`src/rtl/serial_add_pkg.sv`:
```
// Shared state encoding for the bit-serial adder sequencer.
package serial_add_pkg;

  localparam logic [1:0] ST_IDLE = 2'd0;
  localparam logic [1:0] ST_RUN  = 2'd1;
  localparam logic [1:0] ST_DONE = 2'd2;

  typedef enum logic [1:0] {
    S_IDLE = ST_IDLE,
    S_RUN  = ST_RUN,
    S_DONE = ST_DONE
  } state_e;

endpackage

```
`src/rtl/full_add_bit.sv`:
```
// One-bit full adder cell; the only arithmetic in the serial adder.
module full_add_bit (
  input  logic in1,
  input  logic in2,
  input  logic cin,
  output logic sum,
  output logic cout
);

  // Sum and majority carry
  always_comb begin
    sum  = in1 ^ in2 ^ cin;
    cout = (in1 & in2) | (in1 & cin) | (in2 & cin);
  end

endmodule

```
`src/rtl/serial_add_ctrl.sv`:
```
// Bit-serial adder: reuses one full-adder cell over WIDTH cycles, LSB first.
module serial_add_ctrl
  import serial_add_pkg::*;
#(
  parameter int unsigned WIDTH = 8
) (
  input  logic             sys_clk,
  input  logic             sys_rst_n,
  input  logic             start,
  input  logic [WIDTH-1:0] a,
  input  logic [WIDTH-1:0] b,
  input  logic             cin,
  output logic             busy,
  output logic             done,
  output logic [WIDTH-1:0] sum,
  output logic             cout
);

  localparam int unsigned CNT_W = (WIDTH > 1) ? $clog2(WIDTH) : 1;
  localparam logic [CNT_W-1:0] CNT_LAST = CNT_W'(WIDTH - 1);

  state_e             state_q, state_d;
  logic [WIDTH-1:0]   a_sh_q, a_sh_d;
  logic [WIDTH-1:0]   b_sh_q, b_sh_d;
  logic [WIDTH-1:0]   sum_q, sum_d;
  logic [CNT_W-1:0]   cnt_q, cnt_d;
  logic               carry_q, carry_d;
  logic               cout_q, cout_d;
  logic               busy_q, busy_d;
  logic               done_q, done_d;

  logic               s_bit;
  logic               c_bit;

  full_add_bit u_fa (
    .in1  (a_sh_q[0]),
    .in2  (b_sh_q[0]),
    .cin  (carry_q),
    .sum  (s_bit),
    .cout (c_bit)
  );

  // Next-state, datapath shifting and registered output values
  always_comb begin
    state_d = state_q;
    a_sh_d  = a_sh_q;
    b_sh_d  = b_sh_q;
    sum_d   = sum_q;
    cnt_d   = cnt_q;
    carry_d = carry_q;
    cout_d  = cout_q;
    done_d  = 1'b0;

    case (state_q)
      S_IDLE: begin
        if (start) begin
          a_sh_d  = a;
          b_sh_d  = b;
          carry_d = cin;
          cnt_d   = '0;
          sum_d   = '0;
          cout_d  = 1'b0;
          state_d = S_RUN;
        end
      end
      S_RUN: begin
        sum_d   = {s_bit, sum_q[WIDTH-1:1]};
        carry_d = c_bit;
        a_sh_d  = {1'b0, a_sh_q[WIDTH-1:1]};
        b_sh_d  = {1'b0, b_sh_q[WIDTH-1:1]};
        if (cnt_q == CNT_LAST) begin
          cout_d  = c_bit;
          done_d  = 1'b1;
          state_d = S_DONE;
        end else begin
          cnt_d = cnt_q + CNT_W'(1);
        end
      end
      S_DONE: begin
        state_d = S_IDLE;
      end
      default: begin
        state_d = S_IDLE;
      end
    endcase

    busy_d = (state_d != S_IDLE);
  end

  // State and output registers with asynchronous abort
  always_ff @(posedge sys_clk or negedge sys_rst_n) begin
    if (!sys_rst_n) begin
      state_q <= S_IDLE;
      a_sh_q  <= '0;
      b_sh_q  <= '0;
      sum_q   <= '0;
      cnt_q   <= '0;
      carry_q <= 1'b0;
      cout_q  <= 1'b0;
      busy_q  <= 1'b0;
      done_q  <= 1'b0;
    end else begin
      state_q <= state_d;
      a_sh_q  <= a_sh_d;
      b_sh_q  <= b_sh_d;
      sum_q   <= sum_d;
      cnt_q   <= cnt_d;
      carry_q <= carry_d;
      cout_q  <= cout_d;
      busy_q  <= busy_d;
      done_q  <= done_d;
    end
  end

  assign busy = busy_q;
  assign done = done_q;
  assign sum  = sum_q;
  assign cout = cout_q;

endmodule

```
`config.mk`:
```
export PLATFORM = ihp-sg13g2
export DESIGN_NAME = serial_add_ctrl
export DESIGN_NICKNAME = d
export VERILOG_FILES = /design/src/rtl/serial_add_pkg.sv /design/src/rtl/full_add_bit.sv /design/src/rtl/serial_add_ctrl.sv
export SDC_FILE = /design/constraint.sdc
export NUM_CORES = 1
export LEC_CHECK = 0
export BUFFER_PORTS_ARGS = -buffer_cell sg13g2_buf_2
export CAP_MARGIN = 5
export CORE_MARGIN = 18
export CORE_UTILIZATION = 45
export CTS_CLUSTER_DIAMETER = 30
export DETAILED_ROUTE_END_ITERATION = 16
export PLACE_DENSITY_LB_ADDON = 0.12
export SETUP_SLACK_MARGIN = 0.02
export SYNTH_ARGS = -nofsm -noshare
export SYNTH_HDL_FRONTEND = slang
export SYNTH_SLANG_ARGS = --single-unit
```
`constraint.sdc`:
```
create_clock -name sys_clk -period 0.8 [get_ports sys_clk]
set_input_delay 0.12 -clock sys_clk [delete_from_list [all_inputs] [get_ports sys_clk]]
set_output_delay 0.12 -clock sys_clk [all_outputs]
set_load 0.02 [all_outputs]
```
==> impl_results.md, run 1 <==
* Status: completed
* Switching share of total power at 28.0%
* WP data required at 0.90 ns
* Port buffer count at 30
* Setup Crit Path Kind: flop to flop
* Crit start category: flop
* DRC viols at 0
* Starting DRT DRC Count at 95
* Bufs and invs on worst path at 1
* Syn Inst Count at 150
* Largest net degree at the start of global routing at 9
* Mapped Area at 2730 um^2
* Max-slew violations at 0
* Worst skew pair latency at 0.22 ns
* Hold Path Class: primary input to async pin
* Clock Power Share at 14.6%
* Initial antenna violation count at 0
* Layout Skew at 0.00509 ns
* Post-route antenna net violation count at 0
* Critical R2R Launch: state_q[0]
* Core Util, Final at 58.0%
* IO Count at 31
* Leakage power at 171 nW
* Via count at 1357
* Power share of the combinational group at 30.7%
* Ratio of cells with drive above 1 in the final layout at 28.8%
* Final hold vios at 0
* Peak supply drop at 0.0115 V
* Minimum clock period at 0.790 ns
* Routability cong. at 0.487
* Setup_tns at 0 ns
* Initial DRT Pass Iterations at 4
* Yosys top cell by area: dfrbpq_1
* Congestion Overflow GR at 0
* Post-route clock period utilization at 98.7%
* Global-route wire length before repair at 8.47 mm
* Yosys cell types at 25
* Part of the Yosys area used for sequential elements at 57.4%
* RSZ-0062 raised after global routing: yes
* Internal power at 4.48 mW
* CP cell instances: nor2b_2 > buf_1 > nand4_1 > nand3_1
* CTS Buffer Depth at 2
* Hold buffers post-CTS at 0
* Total CTS buffers at 9
* Routed vias/inst at 6.31
* Least-Margin Pin Slew at 0.258 ns
* Slew headroom at 89.7%
* Setup violators final at 0
* Clock Sinks at 32
* Sequential share of power at 54.6%
* Max-fanout violation count at 0
* Critical-path top delay cell: dfrbpq_2
* Synth Area per Inst at 18.2 um^2
* Ant diodes at 0
* Post-synth top area share at 57.4%
* Die area at 13000 um^2
* Cell family with the largest share of critical-path delay: simple AND/OR/NAND/NOR gates
* CTS tree: done
* Worst path max stage delay at 0.20 ns
* Drt total wl at 5.41 mm
* Number of global-route vias before repair at 1338
* Net Count, Synth at 170
* H-Tree Level Count at 3
* Psw at 1.75 mW
* Core area at 5840 um^2
* Initial Utilization at 46.8%
* Site Rows at 20
* CP max FO at 5
* Pwr per Cell Area at 1840 nW/um^2
* DR WL/cell at 25.1 um
* Reg clk slew, reported paths at 0.04 ns
* FF+latch count, synth at 32
* HPWL Detailed at 3.90 mm
* Yosys warning count at 1
* Cell at the root of the clock tree: buf_4
* Area contributors post-synth: dfrbpq_1, a22oi_1, o21ai_1, buf_8, nand2_1
* CP arrival at 0.89 ns
* Most frequent cells in the layout: buf_2, a22oi_1, dfrbpq_1
* Peak Freq at 1.27 GHz
* Max-cap violations at 0
* Tap cells at 0
* Synthesis-to-layout area growth at 23.8%
* Setup crit end kind: flop
* Total global-route track usage at 6.18%
* Commonest non-fill, non-tap cell in the layout: buf_2
* Nets at 230
* Critical Path Start: state_q[0]
* Die Width at 114 um
* Die span in y at 114 um
## path summary, 6_finish.rpt
kind,to,slack [ns],cells past startpoint
worst max-delay path,cout,0.01,4
worst min-delay path,a_sh_q[3],0.11,1
worst max register to register,cout,0.01,4
worst min register to register,a_sh_q[7],0.30,2
max in group asynchronous,b_sh_q[4],0.36,2
min in group sys_clk,a_sh_q[7],0.11,3
## cell families (layout without fill, tap and decap cells)
family          after synthesis  in the layout  synth area share, %
flops                        32             32                 57.4
buf+inv                      23             88                 8.63
compound gates               66             66                 24.2
xor+xnor                      2              2                 1.06
simple gates                 27             27                 8.76
## cell usage after synthesis
library cell,n
buf_2,4
and2_1,1
a21oi_1,5
inv_2,2
a21o_1,1
a22oi_1,30
nor2_1,2
buf_8,5
o21ai_1,29
or2_1,1
dfrbpq_1,32
nor4_1,1
nand3_1,1
xnor2_1,1
nor2b_2,2
nand3b_1,1
nand2_1,11
nand4_1,1
nor3_1,2
inv_1,11
xor2_1,1
and3_1,1
nand2b_1,3
a221oi_1,1
buf_1,1
## power by group through the flow
stage	Combinational [mW]	Sequential, mW	Clock, mW
final	1.92	3.40	0.910
after global routing	2.12	3.46	1.02
after CTS	1.77	3.40	0.928
after detailed placement	1.69	3.42	0
after global placement	1.63	3.40	0
after floorplan	1.14	3.47	0
## metal layers
layer	global-route usage, %	wire [um]
Metal5	0	0
Metal3	9.44	2410
Metal2	15.8	2770
Metal4	0.225	228
## state kept, by name (all words and copies together) (netlist names)
name / cells
state_q: 1
a_sh_q: 8
sum: 8
cout: 1
cnt_q: 3
b_sh_q: 8
done: 1
busy: 1
carry_q: 1
## repair_timing
action	in CTS	in global routing
cloned	0	0
resized for setup	6	10
setup buffers	3	4
setup endpoints to repair	18	26
pin swaps	0	2
## area by class of cell
class                      count  area [um^2]
fill                         335         2460
sequential                    32         1570
multi-input combinational     95          945
timing repair buffer          59          613
clock buffer                  16          181
inverter                      13         74.4
## through the flow
stage / power (mW) / instances / setup slack, ns / instance area [um^2] / hold WS (ns)
2_1_floorplan: 4.60 / 150 / 0.0291 / 2740 / 0.217
3_3_place_gp: 5.02 / 193 / 0.0248 / 3080 / 0.283
3_5_place_dp: 5.11 / 193 / -0.0210 / 3080 / 0.289
4_1_cts: 6.09 / 211 / 0.0110 / 3300 / 0.0941
5_1_grt: 6.59 / 215 / -0.0298 / 3390 / 0.0853
6_report: 6.23 / 215 / 0.0102 / 3390 / 0.106
No activity file was read; power rests on OpenSTA's default activity.
==> inputs of run 2 (changes only) <==
- ABC_AREA: default -> 1
==> impl_results.md, run 2 <==
* Ratio of cells with drive above 1 in the final layout at 33.5%
* Congestion Overflow GR at 0
* Slew headroom at 94.0%
* CTS tree: done
* Nets at 266
* Most numerous cell in the Yosys netlist: nand2_1
* Commonest non-fill, non-tap cell in the layout: buf_2
* Peak supply drop at 0.0211 V
* Cell at the root of the clock tree: buf_4
* Ant diodes at 0
* Metal3 Wirelength at 2.10 mm
* Mapped Area at 2840 um^2
* Final hold vios at 0
* H-Tree Level Count at 3
* Synth Flop Type: dfrbpq_1
* Fillers at 323
* Hold Path Class: primary input to flop
* Fin cells at 251
* Main combinational cell family by area after synthesis: simple AND/OR/NAND/NOR gates
* Clock Sinks at 32
* Setup violators final at 2
* Syn Inst Count at 181
* Worst skew pair latency at 0.22 ns
* Site Rows at 20
* Number of global-route vias before repair at 1352
* Port buffer count at 30
* Status: finished, violations left
* Initial antenna violation count at 0
* Part of the Yosys area used for sequential elements at 55.2%
* Reg clk slew, reported paths at 0.04 ns
* Setup crit end kind: flop
* Core area at 5990 um^2
* Tap cells at 0
* Synth top cells by count: nand2_1, dfrbpq_1, inv_1
* Synth Area per Inst at 15.7 um^2
* Yosys cell types at 12
* Xor/xnor share of the synthesized area at 0%
* Max-slew violations at 0
* Post-synth top area share at 55.2%
* Pwr per Cell Area at 1960 nW/um^2
* IO Count at 31
* Layout Skew at 0.00315 ns
* Starting DRT DRC Count at 51
* R2r setup slk at -0.009 ns
* Yosys top cell by area: dfrbpq_1
* Wire length on Metal2 at 3.13 mm
* Max-cap violations at 0
* Core Util, Final at 60.6%
* Die area at 13300 um^2
* Metal4 Routed Length at 25 um
* DR WL/cell at 21.0 um
* Routability cong. at 0.475
* CP arrival at 0.91 ns
* Synthesis-to-layout area growth at 27.7%
* Post-route antenna net violation count at 0
* Leakage power at 172 nW
* Largest net degree at the start of global routing at 9
* Total global-route track usage at 5.81%
* Setup Crit Path Kind: flop to flop
* Post-route clock period utilization at 101%
* Least-Margin Pin Slew at 0.150 ns
* Routed vias/inst at 5.24
* Minimum clock period at 0.809 ns
* Initial DRT Pass Iterations at 4
* Net Count, Synth at 201
* Die span in y at 115 um
* Post-synthesis simple-gate area fraction at 23.8%
* Placed Cells at 229
* HPWL Detailed at 3.89 mm
* Yosys warning count at 1
* Most frequent cells in the layout: buf_2, nand2_1, dfrbpq_1
* Initial Utilization at 47.5%
* CP max FO at 3
* Crit start category: flop
* Compound-Gate Fraction of Synth Area at 9.26%
* Drt total wl at 5.26 mm
* Area contributors post-synth: dfrbpq_1, nand2_1, o21ai_1, nand3_1, buf_8
* Total power at 7.11 mW
* Hold buffers post-CTS at 0
* RSZ-0062 raised after global routing: yes
* Via count at 1314
* CTS Buffer Depth at 2
* DRC viols at 0
* Post-synthesis mux area share at 0%
* Total CTS buffers at 9
* FF+latch count, synth at 32
* Die Width at 115 um
* Failing checks: negative setup slack
* WP data required at 0.90 ns
* Post-route worst setup slack at -0.00892 ns
* Max-fanout violation count at 0
* Global-route wire length before repair at 8.34 mm
* Setup_tns at -0.0178 ns
* Peak Freq at 1.24 GHz
run 2: what timing repair did:
| item | in CTS | in global routing |
|---|---|---|
| gates resized for setup | 4 | 27 |
| setup buffers | 1 | 5 |
| setup endpoints to repair | 26 | 22 |
| pin swaps | 0 | 14 |
run 2: worst paths after layout:
kind | to | start | cells past startpoint
worst max register to register | carry_q | state_q[0] | 7
worst max-delay path | carry_q | state_q[0] | 7
worst min register to register | sum[0] | sum[0] | 2
max in group asynchronous | b_sh_q[5] | sys_rst_n | 2
min in group asynchronous | a_sh_q[0] | sys_rst_n | 1
worst min-delay path | a_sh_q[7] | a[7] | 3
run 2: per-layer routing:
metal / vias to the layer above / global-route usage (%) / share of wire (%)
Metal1: 728 / - / -
Metal2: 574 / 15.2 / 60
Metal3: 12 / 8.86 / 40
Metal4: 0 / 0 / 0.48
Metal5: - / 0 / 0
run 2: per-stage QoR:
stage	hold WS (ns)	cell area, um^2	setup slack [ns]
after CTS	0.0663	3460	0.00440
after global placement	0.278	3260	-0.0121
final	0.0705	3630	-0.00892
after detailed placement	0.283	3260	-0.0275
after floorplan	0.217	2840	0.0553
after global routing	0.0581	3630	-0.0624
run 2: kinds of logic (layout without fill, tap and decap cells):
logic type             count (synthesis)  after routing
AO/OA/AOI/OAI                         29             29
buffers and inverters                 37            107
flip-flops                            32             32
AND/OR/NAND/NOR                       83             83
run 2: where the power goes:
part	switching, mW	internal, mW
combinational	1.45	1.32
sequential	0.219	3.21
clock	0.400	0.509
total	2.07	5.04
run 2: area by class of cell:
type | count | area (um^2) | share of cell area, %
Inverter | 30 | 172 | 4.75
Timing Repair Buffer | 61 | 708 | 19.5
Multi-Input combinational cell | 112 | 994 | 27.4
Sequential cell | 32 | 1570 | 43.3
Clock buffer | 16 | 181 | 5.00
run 2: critical path: stages, from the launching register on:
cell,delay (ns)
dfrbpq_2,0.20
inv_4,0.03
nor2_2,0.10
buf_2,0.12
nand2_2,0.06
nor2_2,0.08
nor2_2,0.04
nor2_2,0.06
==> inputs of run 3 (changes only) <==
--- a/constraint.sdc
+++ b/constraint.sdc
@@ -3,2 +3,2 @@
 set_output_delay 0.12 -clock sys_clk [all_outputs]
-set_load 0.02 [all_outputs]
+set_load 0.05 [all_outputs]
==> impl_results.md, run 3 (synthesis results as in run 2) <==
* Congestion Overflow GR at 0
* CP max FO at 6
* Leakage power at 169 nW
* Pwr per Cell Area at 2010 nW/um^2
* Core area at 5990 um^2
* WP data required at 0.91 ns
* Die Width at 115 um
* Die area at 13300 um^2
* Cell at the root of the clock tree: buf_4
* Routability cong. at 0.482
* Status: finished, violations left
* Tap cells at 0
* Slew headroom at 93.8%
* Area post-placement at 3180 um^2
* Global-route wire length before repair at 8.63 mm
* Via count at 1334
* Die span in y at 115 um
* Failing checks: negative setup slack
* Post-route clock period utilization at 105%
* Site Rows at 20
* Ant diodes at 0
* Max-cap violations at 0
* Reg clk slew, reported paths at 0.04 ns
* Post-route antenna net violation count at 0
* Max-slew violations at 0
* Number of global-route vias before repair at 1409
* Most frequent cells in the layout: buf_2, nand2_1, dfrbpq_1
* Routed vias/inst at 5.19
* Initial Utilization at 47.5%
* Least-Margin Pin Slew at 0.155 ns
* Largest net degree at the start of global routing at 9
* Worst skew pair latency at 0.22 ns
* Final hold vios at 0
* Peak Freq at 1.20 GHz
* IO Count at 31
* Port buffer count at 30
* H-Tree Level Count at 3
* RSZ-0062 raised after global routing: yes
* Nets at 272
* Layout Skew at 0.00355 ns
* Fillers at 338
* Post-route cell area at 3630 um^2
* Setup_tns at -0.299 ns
* Total global-route track usage at 5.85%
* Setup Crit Path Kind: flop to flop
* Clock Sinks at 32
* Starting DRT DRC Count at 54
* Crit start category: flop
* Post-route worst setup slack at -0.0362 ns
* CTS tree: done
* Hold Path Class: primary input to flop
* Peak supply drop at 0.0170 V
* Setup crit end kind: flop
* Commonest non-fill, non-tap cell in the layout: buf_2
* Ratio of cells with drive above 1 in the final layout at 30.0%
* Initial DRT Pass Iterations at 4
* Synthesis-to-layout area growth at 27.7%
* CP arrival at 0.94 ns
* CTS Buffer Depth at 2
* Setup violators final at 13
* Drt total wl at 5.29 mm
* HPWL Detailed at 3.94 mm
* Total CTS buffers at 9
* R2r setup slk at -0.04 ns
* Minimum clock period at 0.836 ns
* Max-fanout violation count at 0
* DR WL/cell at 20.6 um
* Hold buffers post-CTS at 0
* DRC viols at 0
* Initial antenna violation count at 0
-- run 3: path summary, 6_finish.rpt --
kind | cells after the start | from | end
worst max-delay path | 7 | state_q[0] | cout
max in group asynchronous | 2 | sys_rst_n | b_sh_q[0]
worst max register to register | 7 | state_q[0] | cout
min in group asynchronous | 1 | sys_rst_n | sum[4]
worst min register to register | 2 | sum[0] | sum[0]
worst min-delay path | 3 | b[7] | b_sh_q[7]
-- run 3: power breakdown --
group / total (mW) / switching [mW] / internal [mW]
Sequential: 3.43 / 0.223 / 3.21
Clock: 0.908 / 0.399 / 0.509
Combinational: 2.94 / 1.67 / 1.27
-- run 3: metal layers --
| metal | GRT usage, % | vias up | wire length, um |
|---|---|---|---|
| Metal1 | - | 739 | - |
| Metal2 | 15.8 | 571 | 3100 |
| Metal3 | 8.44 | 24 | 2030 |
| Metal4 | 0.105 | 0 | 154 |
| Metal5 | 0 | - | 0 |
-- run 3: repair_timing --
action                                  in CTS  in global routing
gates cloned                                 0                  0
pin swaps                                    3                  9
gates resized for setup                     11                 19
endpoints found under the setup margin      27                 29
setup buffers                                7                  7
-- run 3: through the flow --
| step | setup WS (ns) | total power, mW | utilization, % | hold WS [ns] | std cells |
|---|---|---|---|---|---|
| 2_1_floorplan | 0.0158 | 5.29 | - | 0.217 | 181 |
| 3_3_place_gp | -0.0220 | 5.73 | 53.1 | 0.279 | 227 |
| 3_5_place_dp | -0.0619 | 5.85 | 53.1 | 0.287 | 227 |
| 4_1_cts | -0.00140 | 7.02 | 58.3 | 0.0642 | 250 |
| 5_1_grt | -0.0961 | 7.75 | 60.6 | 0.0524 | 257 |
| 6_report | -0.0362 | 7.28 | 60.6 | 0.0715 | 257 |
-- run 3: final cells by class --
class,instances,area [um^2],area share (%)
Multi-Input combinational cell,112,982,27.1
Sequential cell,32,1570,43.3
Clock buffer,16,181,5.00
Timing Repair Buffer,67,720,19.9
Inverter,30,172,4.75
-- run 3: critical path, cell delays in order (launching register included) --
cell and delay [ns]:
dfrbpq_2 0.21, inv_4 0.04, nor2_2 0.12, buf_2 0.12, nand2_2 0.05, nor2_2 0.09
nand2_2 0.06, nand2_2 0.03
